$ cat config.mk
export PLATFORM = asap7
export DESIGN_NAME = fifo_sync_prog
export DESIGN_NICKNAME = d
export VERILOG_FILES = /design/src/rtl/fifo_sync_prog.sv
export SDC_FILE = /design/constraint.sdc
export NUM_CORES = 1
export LEC_CHECK = 0
export ABC_AREA = 1
export BUFFER_PORTS_ARGS = -buffer_cell BUFx2_ASAP7_75t_R
export CORE_ASPECT_RATIO = 0.8
export CORE_MARGIN = 1
export CORE_UTILIZATION = 60
export CORNER = WC
export DETAILED_ROUTE_END_ITERATION = 12
export GPL_ROUTABILITY_DRIVEN = 0
export GPL_TIMING_DRIVEN = 0
export MAX_ROUTING_LAYER = M5
export PLACE_DENSITY = 0.79
export SYNTH_ARGS = -nofsm -noshare
export SYNTH_HDL_FRONTEND = slang
export SYNTH_SLANG_ARGS = --single-unit
$ cat constraint.sdc
# times in ps, capacitances in fF
create_clock -name clk -period 520 [get_ports clk]
set_input_delay 156 -clock clk [delete_from_list [all_inputs] [get_ports clk]]
set_output_delay 156 -clock clk [all_outputs]
set_load 0.5 [all_outputs]
$ cat src/rtl/fifo_sync_prog.sv
// -----------------------------------------------------------------------------
// fifo_sync_prog
//   Single-clock FIFO with arbitrary (non power-of-2) depth, programmable
//   almost-full / almost-empty levels, synchronous flush and a selectable
//   read mode: registered read (FWFT=0) or first-word-fall-through (FWFT=1).
//
// Parameters
//   DATA_WIDTH  word width (>=1)
//   FIFO_DEPTH  number of entries (>=2, any value)
//   AF_LEVEL    almostfull when count >= AF_LEVEL and not full  (1..FIFO_DEPTH-1)
//   AE_LEVEL    almostempty when count <= AE_LEVEL and not empty (1..FIFO_DEPTH-1)
//   FWFT        0 = registered read, 1 = first-word-fall-through
//
// Ports
//   clk          rising-edge clock
//   rst          asynchronous, active-high reset
//   flush        synchronous clear of contents, overrides wr_en/rd_en
//   wr_en        write request, data_in is the word written
//   rd_en        read request (FWFT: pops the word currently shown)
//   data_out     read data
//   rd_valid     data_out holds a freshly popped (FWFT=0) or shown (FWFT=1) word
//   wr_ack       previous-cycle write was accepted
//   overflow     previous-cycle write was rejected because the FIFO was full
//   underflow    previous-cycle read was rejected because the FIFO was empty
//   full/almostfull/empty/almostempty  occupancy flags derived from count
//   count        current occupancy, 0..FIFO_DEPTH
// -----------------------------------------------------------------------------
module fifo_sync_prog #(
  parameter int DATA_WIDTH = 16,
  parameter int FIFO_DEPTH = 8,
  parameter int AF_LEVEL   = FIFO_DEPTH - 1,
  parameter int AE_LEVEL   = 1,
  parameter bit FWFT       = 1'b0
) (
  input  logic                                  clk,
  input  logic                                  rst,
  input  logic                                  flush,
  input  logic                                  wr_en,
  input  logic [DATA_WIDTH-1:0]                 data_in,
  input  logic                                  rd_en,
  output logic [DATA_WIDTH-1:0]                 data_out,
  output logic                                  rd_valid,
  output logic                                  wr_ack,
  output logic                                  overflow,
  output logic                                  underflow,
  output logic                                  full,
  output logic                                  almostfull,
  output logic                                  empty,
  output logic                                  almostempty,
  output logic [$clog2(FIFO_DEPTH+1)-1:0]       count
);

  localparam int PTR_W = $clog2(FIFO_DEPTH);
  localparam int CNT_W = $clog2(FIFO_DEPTH + 1);

  typedef logic [PTR_W-1:0]      ptr_t;
  typedef logic [CNT_W-1:0]      cnt_t;
  typedef logic [DATA_WIDTH-1:0] word_t;

  localparam ptr_t LAST_PTR = ptr_t'(FIFO_DEPTH - 1);
  localparam cnt_t DEPTH_C  = cnt_t'(FIFO_DEPTH);
  localparam cnt_t AF_C     = cnt_t'(AF_LEVEL);
  localparam cnt_t AE_C     = cnt_t'(AE_LEVEL);

  word_t mem [FIFO_DEPTH];
  ptr_t  wr_ptr;
  ptr_t  rd_ptr;
  logic  do_wr;
  logic  do_rd;

  // Depth need not be a power of two, so wrap on an explicit compare rather
  // than relying on natural pointer overflow.
  function automatic ptr_t ptr_inc(input ptr_t p);
    return (p == LAST_PTR) ? '0 : p + ptr_t'(1);
  endfunction

  // Status flags: pure functions of count. The "and not full/empty" terms keep
  // each almost flag exclusive with its hard counterpart.
  assign full        = (count == DEPTH_C);
  assign empty       = (count == '0);
  assign almostfull  = (count >= AF_C) && !full;
  assign almostempty = (count <= AE_C) && !empty;

  // A write against a full FIFO is rejected even when a read frees a slot in
  // the same cycle; flush overrides both requests.
  assign do_wr = wr_en && !full  && !flush;
  assign do_rd = rd_en && !empty && !flush;

  // NOTE: the storage array is deliberately left without a reset: pointers and
  // count alone decide which entries are valid, and an unreset array can map
  // onto RAM. The !rst term stops a write landing while reset is held.
  always_ff @(posedge clk) begin
    if (do_wr && !rst) mem[wr_ptr] <= data_in;
  end

  // NOTE: sequential state uses non-blocking assignments so every register
  // samples the pre-edge values of the others, independent of statement order.
  always_ff @(posedge clk or posedge rst) begin
    if (rst) begin
      wr_ptr    <= '0;
      rd_ptr    <= '0;
      count     <= '0;
      wr_ack    <= 1'b0;
      overflow  <= 1'b0;
      underflow <= 1'b0;
    end else if (flush) begin
      wr_ptr    <= '0;
      rd_ptr    <= '0;
      count     <= '0;
      wr_ack    <= 1'b0;
      overflow  <= 1'b0;
      underflow <= 1'b0;
    end else begin
      wr_ack    <= do_wr;
      overflow  <= wr_en && full;
      underflow <= rd_en && empty;
      if (do_wr) wr_ptr <= ptr_inc(wr_ptr);
      if (do_rd) rd_ptr <= ptr_inc(rd_ptr);
      unique case ({do_wr, do_rd})
        2'b10:   count <= count + cnt_t'(1);
        2'b01:   count <= count - cnt_t'(1);
        default: count <= count;
      endcase
    end
  end

  generate
    if (FWFT) begin : g_fwft
      // Head word is shown combinationally; zero while empty so the output
      // never exposes stale storage and matches its reset value.
      assign data_out = empty ? '0 : mem[rd_ptr];
      assign rd_valid = !empty;
    end else begin : g_reg
      word_t rd_data_q;
      logic  rd_valid_q;

      // data_out holds its last popped word; rd_valid pulses per accepted read.
      always_ff @(posedge clk or posedge rst) begin
        if (rst) begin
          rd_data_q  <= '0;
          rd_valid_q <= 1'b0;
        end else if (flush) begin
          rd_valid_q <= 1'b0;
        end else begin
          rd_valid_q <= do_rd;
          if (do_rd) rd_data_q <= mem[rd_ptr];
        end
      end

      assign data_out = rd_data_q;
      assign rd_valid = rd_valid_q;
    end
  endgenerate

endmodule

==> impl_metrics.csv, run 1 <==
group,metric,value,unit
outcome,status,"finished, violations left",
outcome,failed_checks,"negative setup slack",
die,die_w,17.9,um
setup_path,endpoint_kind,"primary output",
cts,htreeDepth,4,
power,p_int,760,uW
power,comb_power_share,38.7,%
route,vias,8559,
synth,netlist_top_cells_area,"DFFHQNx1 31%, OAI21x1 25%, DFFASRHQNx1 9.3%, AO21x1 6.1%, INVx1 6.0%",
route,drt-m2-wl,1030,um
placement,dpl_cell_area,130,um2
setup_path,r2r_start,"count[1]",
sta,finalCritPeriodShare,101,%
sta,fin_skew,9.74,ps
global_routing,grt_pass1_wl,4060,um
global_routing,grt_pass1_vias,7415,
synth,synth-seq-area-share,39.9,%
global_routing,grt_max_degree,19,
worst_hold_path,hp-class,"primary input to async pin",
die,fp-row-count,46,
cts,postCtsHoldBufs,0,
setup_path,r2r_slack,18,ps
cts,path_clk_slew,26,ps
sta,final-setup-viol-count,2,
sta,max_freq,1900,MHz
sta,rsz0062_at_grt,"true",
power,pwr-share-seq,38.1,%
placement,dp_slack,10.7,ps
placement,dp_hpwl,2000,um
route,dr.pass1.iters,4,
power,leakagePower,1.66,uW
finish,multi_input_area,59.8,um2
placement,io_buffers,47,
synth,synth_area,122,um2
setup_path,criticalPathCategory,"flip-flop to primary output",
finish,nFillCells,1003,
sta,finalHoldViolCount,0,
route,wirelength,2670,um
global_routing,track_usage,16.4,%
cts,cts_inserted_buffers,17,
synth,synth_top_area_share,30.6,%
sta,layout_setup_ws,-5.38,ps
setup_path,startpoint,"count[1]",
power,switching_share,36.7,%
synth,avgSynthCellArea,0.129,um2
finish,areaGrowthSynthToFinish,13.0,%
setup_path,crit_path_start_kind,"flip-flop",
cts,cts_buffer_depth,2,
cts,cts.sinks,158,
power,switchingPower,442,uW
cts,cts_tree,"built",
sta,relSlewSlack,42.4,%
global_routing,grt_overflow,0,
sta,finalCriticalPeriod,525,ps
die,start_util,61.8,%
setup_path,cp.required,364,ps
setup_path,crit_arrival,369,ps
cts,clock_latency,130,ps
die,io_pins,49,
power,p_per_area,8740,mW/mm2
route,drc,0,
finish,antenna_cells,0,
cts,cts_root_buffer,"BUFx4",
die,die_h,14.8,um
die,core,197,um2
synth,yosysTopAreaCell,"DFFHQNx1",
route,dr_wl_m3,1200,um
synth,netlist_instances,942,
setup_path,crit_path_max_fanout,5,
finish,drive_gt1_share,19.8,%
finish,stdcell_area,138,um2
flow_run,drv_cap,0,
synth,ys_ff_latch,158,
route,via_per_inst,7.39,
die,design.die.area,265,um2
synth,ys_types,28,
power,clock_power_share,23.2,%
route,m4WireLength,389,um
finish,ff_latch_area,48.7,um2
power,vdd_drop_max,0.00447,V
route,final_antenna_net_count,0,
finish,layout_common_cells,"262 x OAI21x1, 163 x INVx1, 128 x DFFHQNx1",
sta,tightest_slew,184,ps
finish,final_common_cell,"OAI21x1",
setup_path,rr_worst_depth,10,
route,drt-initial-drc-count,143,
route,routedWlPerCell,2.30,um
finish,layout.nets,1074,
setup_path,reg2reg_to,"mem[7][13]",
synth,synth_warnings,1,
sta,slew_viol_final,0,
flip-flops by register name (all words and copies together), names as in the netlist:
name	count
mem	128
data_out	16
count	4
rd_ptr	3
wr_ptr	3
overflow	1
rd_valid	1
underflow	1
wr_ack	1
power by group through the flow:
stage	registers [uW]	logic (uW)	clock network [uW]
finish	459	466	279
global route	463	489	289
CTS	458	461	279
detailed placement	470	439	0
global placement	469	434	0
floorplan	465	362	0
critical path, cell delays in order (launching register included):
cell and delay [ps]:
DFFASRHQNx1 110, BUFx3 44, NAND2x2 27, OA21x2 38
BUFx3 23
metrics by stage:
stage / TNS (ps) / total power [uW] / instances / utilization, % / hold slack [ps]
6_report: -7.17 / 1200 / 1158 / 69.9 / 61.9
4_1_cts: -6.87 / 1200 / 1155 / 69.7 / 61.4
3_5_place_dp: 0 / 909 / 1111 / 65.7 / 75.3
2_1_floorplan: 0 / 826 / 971 / - / 72.8
3_3_place_gp: -952 / 904 / 1110 / 65.6 / 74.7
5_1_grt: -47.4 / 1240 / 1158 / 69.9 / 57.2
cell families (layout without fill, tap and decap cells):
group,Yosys count,count (layout),share of synthesized area (%)
buf+inv,236,331,11.0
xor+xnor,4,4,0.526
other cells,1,30,0.0359
compound gates,422,422,38.9
flops,158,158,39.9
simple gates,121,121,9.54
cells in the mapped netlist:
master and n:
NAND2x1 59, XOR2x2 4, OAI21x1 262, DFFHQNx1 128, INVx1 167, BUFx3 10, OR3x1 2, NOR2x1 32
TIEHIx1 1, BUFx4f 3, NOR3x1 1, AO22x1 2, NAND2x2 11, DFFASRHQNx1 30, AO21x1 85, NOR2x2 1
OA21x2 19, OR4x1 1, INVx3 3, AND2x2 6, AOI21x1 38, AND3x1 5, NAND3x1 2, AND3x4 1
INVx2 1, BUFx6f 12, BUFx2 40, AOI211x1 16
timing repair:
item / 4_1_cts / 5_1_grt
pin swaps: 3 / 1
resized for setup: 7 / 4
setup buffers: 12 / 4
setup endpoints to repair: 4 / 4
metal layers:
layer	GRT usage [%]	part of all wire (%)	vias to the layer above
M1	-	-	3245
M2	33.2	39	4695
M3	23.0	45	569
M4	3.03	15	50
M5	2.54	1.7	0
M6	-	0	0
M7	-	0	-
cell type report:
class	instances	area share [%]
clock buffer	20	3.16
sequential	158	35.3
buffer	64	4.19
inverter	171	5.56
tap	92	1.95
clock inverter	12	1.77
tie	30	0.952
multi-input combinational	547	43.4
timing repair buffer	64	3.70
how the worst max path moves through the flow:
| stage | to | slack (ps) | cells after the start |
|---|---|---|---|
| after floorplan | mem[3][10] | 34 | 5 |
| after global placement | mem[3][14] | -64 | 6 |
| after detailed placement | mem[0][10] | 11 | 10 |
| after CTS | almostfull | -5 | 5 |
| after global routing | almostfull | -18 | 4 |
| final | almostfull | -5 | 4 |
Power figures use the tool's default switching activity.
==> inputs of run 2 (changes only) <==
==> constraint.sdc (replaced) <==
# times in ps, capacitances in fF
create_clock -name clk -period 520 [get_ports clk]
set_input_delay 156 -clock clk [delete_from_list [all_inputs] [get_ports clk]]
set_output_delay 156 -clock clk [all_outputs]
set_load 2 [all_outputs]
==> impl_metrics.csv, run 2 (synthesis results as in run 1) <==
group,metric,value,unit
cts,cts_buffer_depth,2,
cts,cts.sinks,158,
finish,final_common_cell,"OAI21x1",
cts,cts_inserted_buffers,17,
finish,finish.utilization,69.9,%
finish,layout_common_cells,"262 x OAI21x1, 163 x INVx1, 128 x DFFHQNx1",
die,start_util,61.8,%
sta,finalCritPeriodShare,102,%
global_routing,track_usage,16.5,%
finish,areaGrowthSynthToFinish,13.0,%
die,die_h,14.8,um
cts,cts_root_buffer,"BUFx4",
cts,cts_tree,"built",
sta,final-setup-viol-count,3,
cts,clock_latency,130,ps
sta,rsz0062_at_grt,"true",
sta,slew_viol_final,0,
setup_path,crit_arrival,375,ps
setup_path,reg2reg_to,"mem[7][13]",
die,die_w,17.9,um
die,design.die.area,265,um2
sta,timing.setup.tns,-22.7,ps
finish,nFillCells,999,
die,fp-row-count,46,
route,routedWlPerCell,2.31,um
finish,regMostFlops,"mem",
route,final_antenna_net_count,0,
global_routing,grt_overflow,0,
route,dr_wl_m3,1210,um
sta,relSlewSlack,42.0,%
setup_path,cp.required,364,ps
finish,antenna_cells,0,
placement,dp_hpwl,2000,um
sta,fin_skew,9.45,ps
route,wirelength,2680,um
sta,finalHoldViolCount,0,
route,vias,8597,
setup_path,r2r_slack,18,ps
global_routing,grt_max_degree,19,
route,m4WireLength,381,um
setup_path,crit_path_max_fanout,5,
cts,postCtsHoldBufs,0,
outcome,failed_checks,"negative setup slack",
worst_hold_path,min_to,"mem[3][3]",
route,drc,0,
die,io_pins,49,
setup_path,crit_path_start_kind,"flip-flop",
global_routing,grt_pass1_vias,7418,
worst_hold_path,worstHoldPathCells,3,
flow_run,drv_cap,0,
finish,largest_register_ffs,128,
sta,finalCriticalPeriod,531,ps
power,p_per_area,8840,mW/mm2
placement,io_buffers,47,
route,drt-initial-drc-count,151,
finish,ff_latch_area,48.7,um2
power,vdd_drop_max,0.00448,V
sta,layout_setup_ws,-11.1,ps
setup_path,rr_worst_depth,10,
die,core,197,um2
worst_hold_path,hp-start,"data_in[3]",
setup_path,endpoint_kind,"primary output",
global_routing,grt_pass1_wl,4080,um
outcome,status,"finished, violations left",
route,via_per_inst,7.42,
cts,htreeDepth,4,
setup_path,r2r_start,"count[1]",
finish,layout.nets,1074,
finish,multi_input_area,59.8,um2
sta,tightest_slew,186,ps
power,leakagePower,1.66,uW
route,dr.pass1.iters,3,
route,drt-m2-wl,1040,um
worst_hold_path,hp-class,"primary input to flip-flop",
sta,max_freq,1880,MHz
setup_path,criticalPathCategory,"flip-flop to primary output",
cts,path_clk_slew,26,ps
finish,drive_gt1_share,19.8,%
-- run 2: cell count changes in the layout (fill, tap and decap cells not counted) --
cell,before,now
BUFx2,94,95
BUFx3,16,15
-- run 2: power breakdown --
group | internal [uW] | total (uW) | switching (uW) | leakage (uW)
clock network | 153 | 279 | 126 | 0.115
registers | 416 | 459 | 42.5 | 0.415
logic | 192 | 480 | 288 | 1.13
-- run 2: worst max-delay path by stage --
stage	startpoint	to	slack, ps	depth (start not counted)
after detailed placement	wr_en	mem[0][10]	11	10
final	count[1]	almostfull	-11	4
after global placement	rst	mem[3][14]	-64	6
after global routing	count[1]	almostfull	-24	4
after CTS	count[0]	almostfull	-8	5
after floorplan	rst	mem[3][10]	34	5
-- run 2: cell type report --
class / instances / area share (%)
inverter: 171 / 5.56
timing repair buffer: 64 / 3.69
tap: 92 / 1.95
clock buffer: 20 / 3.16
buffer: 64 / 4.19
tie: 30 / 0.952
sequential: 158 / 35.3
clock inverter: 12 / 1.77
multi-input combinational: 547 / 43.4
-- run 2: stage by stage --
stage	instances	power (uW)	hold WS, ps	setup slack (ps)	area [um2]
CTS	1156	1220	61.4	-8.39	138
detailed placement	1111	923	75.3	10.7	130
global placement	1110	918	74.7	-64.2	129
floorplan	971	840	72.8	34.2	123
global route	1158	1260	57.2	-24.0	138
finish	1158	1220	61.9	-11.1	138
-- run 2: what timing repair did --
action | CTS | global route
gates resized for setup | 10 | 1
setup endpoints to repair | 4 | 4
pin swaps | 3 | 1
setup buffers | 13 | 3
-- run 2: per-layer routing --
| metal | vias to the layer above | track usage [%] | part of all wire, % |
|---|---|---|---|
| M1 | 3245 | - | - |
| M2 | 4740 | 33.3 | 39 |
| M3 | 562 | 23.1 | 45 |
| M4 | 50 | 3.03 | 14 |
| M5 | 0 | 2.54 | 1.8 |
| M6 | 0 | - | 0 |
| M7 | - | - | 0 |
-- run 2: worst max-delay path: stages (launching register included) --
cell	delay [ps]
DFFASRHQNx1	111
BUFx3	44
NAND2x2	26
OA21x2	41
BUFx6f	25
==> inputs of run 3 (changes only) <==
--- a/config.mk
+++ b/config.mk
@@ -19,3 +19,4 @@
 export SYNTH_ARGS = -nofsm -noshare
 export SYNTH_HDL_FRONTEND = slang
 export SYNTH_SLANG_ARGS = --single-unit
+export TNS_END_PERCENT = 5
==> impl_metrics.csv, run 3 (synthesis results as in run 1) <==
group,metric,value,unit
sta,tightest_slew,186,ps
finish,layout_common_cells,"262 x OAI21x1, 163 x INVx1, 128 x DFFHQNx1",
die,core,197,um2
setup_path,cp.depth,4,
finish,regMostFlops,"mem",
setup_path,r2r_slack,5,ps
cts,cts.sinks,158,
setup_path,cp.required,364,ps
sta,max_freq,1890,MHz
route,drc,0,
die,start_util,61.8,%
finish,finish.utilization,69.9,%
die,io_pins,49,
cts,htreeDepth,4,
sta,timing.setup.tns,-18.2,ps
setup_path,crit_path_max_incr_delay,110,ps
cts,path_clk_slew,26,ps
cts,cts_inserted_buffers,17,
finish,ff_latch_area,48.7,um2
worst_hold_path,hp-class,"primary input to async pin",
power,total_power,1220,uW
sta,final-setup-viol-count,3,
sta,holdWs,62.6,ps
route,vias,8578,
finish,final_common_cell,"OAI21x1",
finish,antenna_cells,0,
sta,finalCriticalPeriod,530,ps
finish,areaGrowthSynthToFinish,13.1,%
route,dr.pass1.iters,3,
outcome,status,"finished, violations left",
sta,layout_setup_ws,-10.0,ps
sta,rsz0062_at_grt,"true",
setup_path,cp_slowest_cell,"DFFASRHQNx1",
sta,relSlewSlack,42.0,%
route,routedWlPerCell,2.31,um
setup_path,r2r_start,"count[1]",
global_routing,grt_overflow,0,
sta,slew_viol_final,0,
finish,layout.nets,1071,
outcome,failed_checks,"negative setup slack",
cts,clock_latency,129,ps
cts,cts_tree,"built",
power,p_per_area,8820,mW/mm2
setup_path,crit_arrival,374,ps
sta,finalHoldViolCount,0,
finish,drive_gt1_share,19.6,%
flow_run,drv_cap,0,
global_routing,grt_pass1_vias,7413,
global_routing,track_usage,16.4,%
placement,dp_hpwl,2000,um
cts,cts_root_buffer,"BUFx4",
finish,nFillCells,999,
finish,largest_register_ffs,128,
finish,multi_input_area,59.8,um2
setup_path,path_cells,"BUFx3 -> NAND2x2 -> OA21x2 -> BUFx6f",
route,drt-initial-drc-count,188,
global_routing,grt_pass1_wl,4070,um
sta,finalCritPeriodShare,102,%
setup_path,endpoint_kind,"primary output",
setup_path,crit_path_max_fanout,5,
route,wirelength,2670,um
global_routing,grt_max_degree,19,
setup_path,rr_worst_depth,11,
setup_path,criticalPathCategory,"flip-flop to primary output",
die,die_w,17.9,um
placement,io_buffers,47,
setup_path,crit_path_start_kind,"flip-flop",
route,final_antenna_net_count,0,
setup_path,cpLargestDelayFamily,"flip-flops",
route,via_per_inst,7.43,
power,vdd_drop_max,0.00447,V
cts,cts_buffer_depth,2,
setup_path,reg2reg_to,"mem[6][11]",
power,leakagePower,1.66,uW
die,die_h,14.8,um
die,design.die.area,265,um2
die,fp-row-count,46,
sta,fin_skew,9.74,ps
setup_path,critical_path_buf_inv_count,2,
-- run 3: layer usage --
metal / vias up / routed length [um] / GRT usage (%)
M4: 47 / 385 / 3.04
M5: 0 / 44 / 2.54
M6: 0 / 0 / -
M7: - / 0 / -
M2: 4730 / 1030 / 33.2
M3: 562 / 1210 / 23.0
M1: 3239 / - / -
-- run 3: timing repair --
| item | CTS | global route |
|---|---|---|
| hold buffers | 0 | 0 |
| gates resized for setup | 10 | 13 |
| endpoints found under the setup margin | 4 | 4 |
| setup buffers | 11 | 2 |
| cloned | 0 | 0 |
| pin swaps | 3 | 3 |
-- run 3: worst max-delay path by stage --
stage / endpoint / from
after floorplan: mem[3][10] / rst
after global placement: mem[3][14] / rst
after detailed placement: mem[0][10] / wr_en
after CTS: almostfull / count[0]
after global routing: almostfull / count[1]
final: almostfull / count[1]
-- run 3: layout make-up --
type | instances | area share [%]
inverters | 171 | 5.55
well taps | 92 | 1.95
clock buffers | 20 | 3.16
plain buffers | 64 | 4.38
repair buffers | 61 | 3.56
tie cells | 30 | 0.952
multi-input cells | 547 | 43.4
clock inverters | 12 | 1.77
flip-flops and latches | 158 | 35.3
-- run 3: through the flow --
step,instance area [um2],setup WS [ps],std cells
after floorplan,123,34.2,971
after global routing,138,-22.4,1155
after CTS,137,-8.39,1154
final,138,-10.0,1155
after detailed placement,130,10.7,1111
after global placement,129,-64.2,1110
-- run 3: power breakdown --
part           switching [uW]  total (uW)  internal (uW)  leakage [uW]
combinational             287         479            191          1.13
sequential               42.6         459            416         0.415
clock                     125         278            153         0.115
total                     455        1220            760          1.66
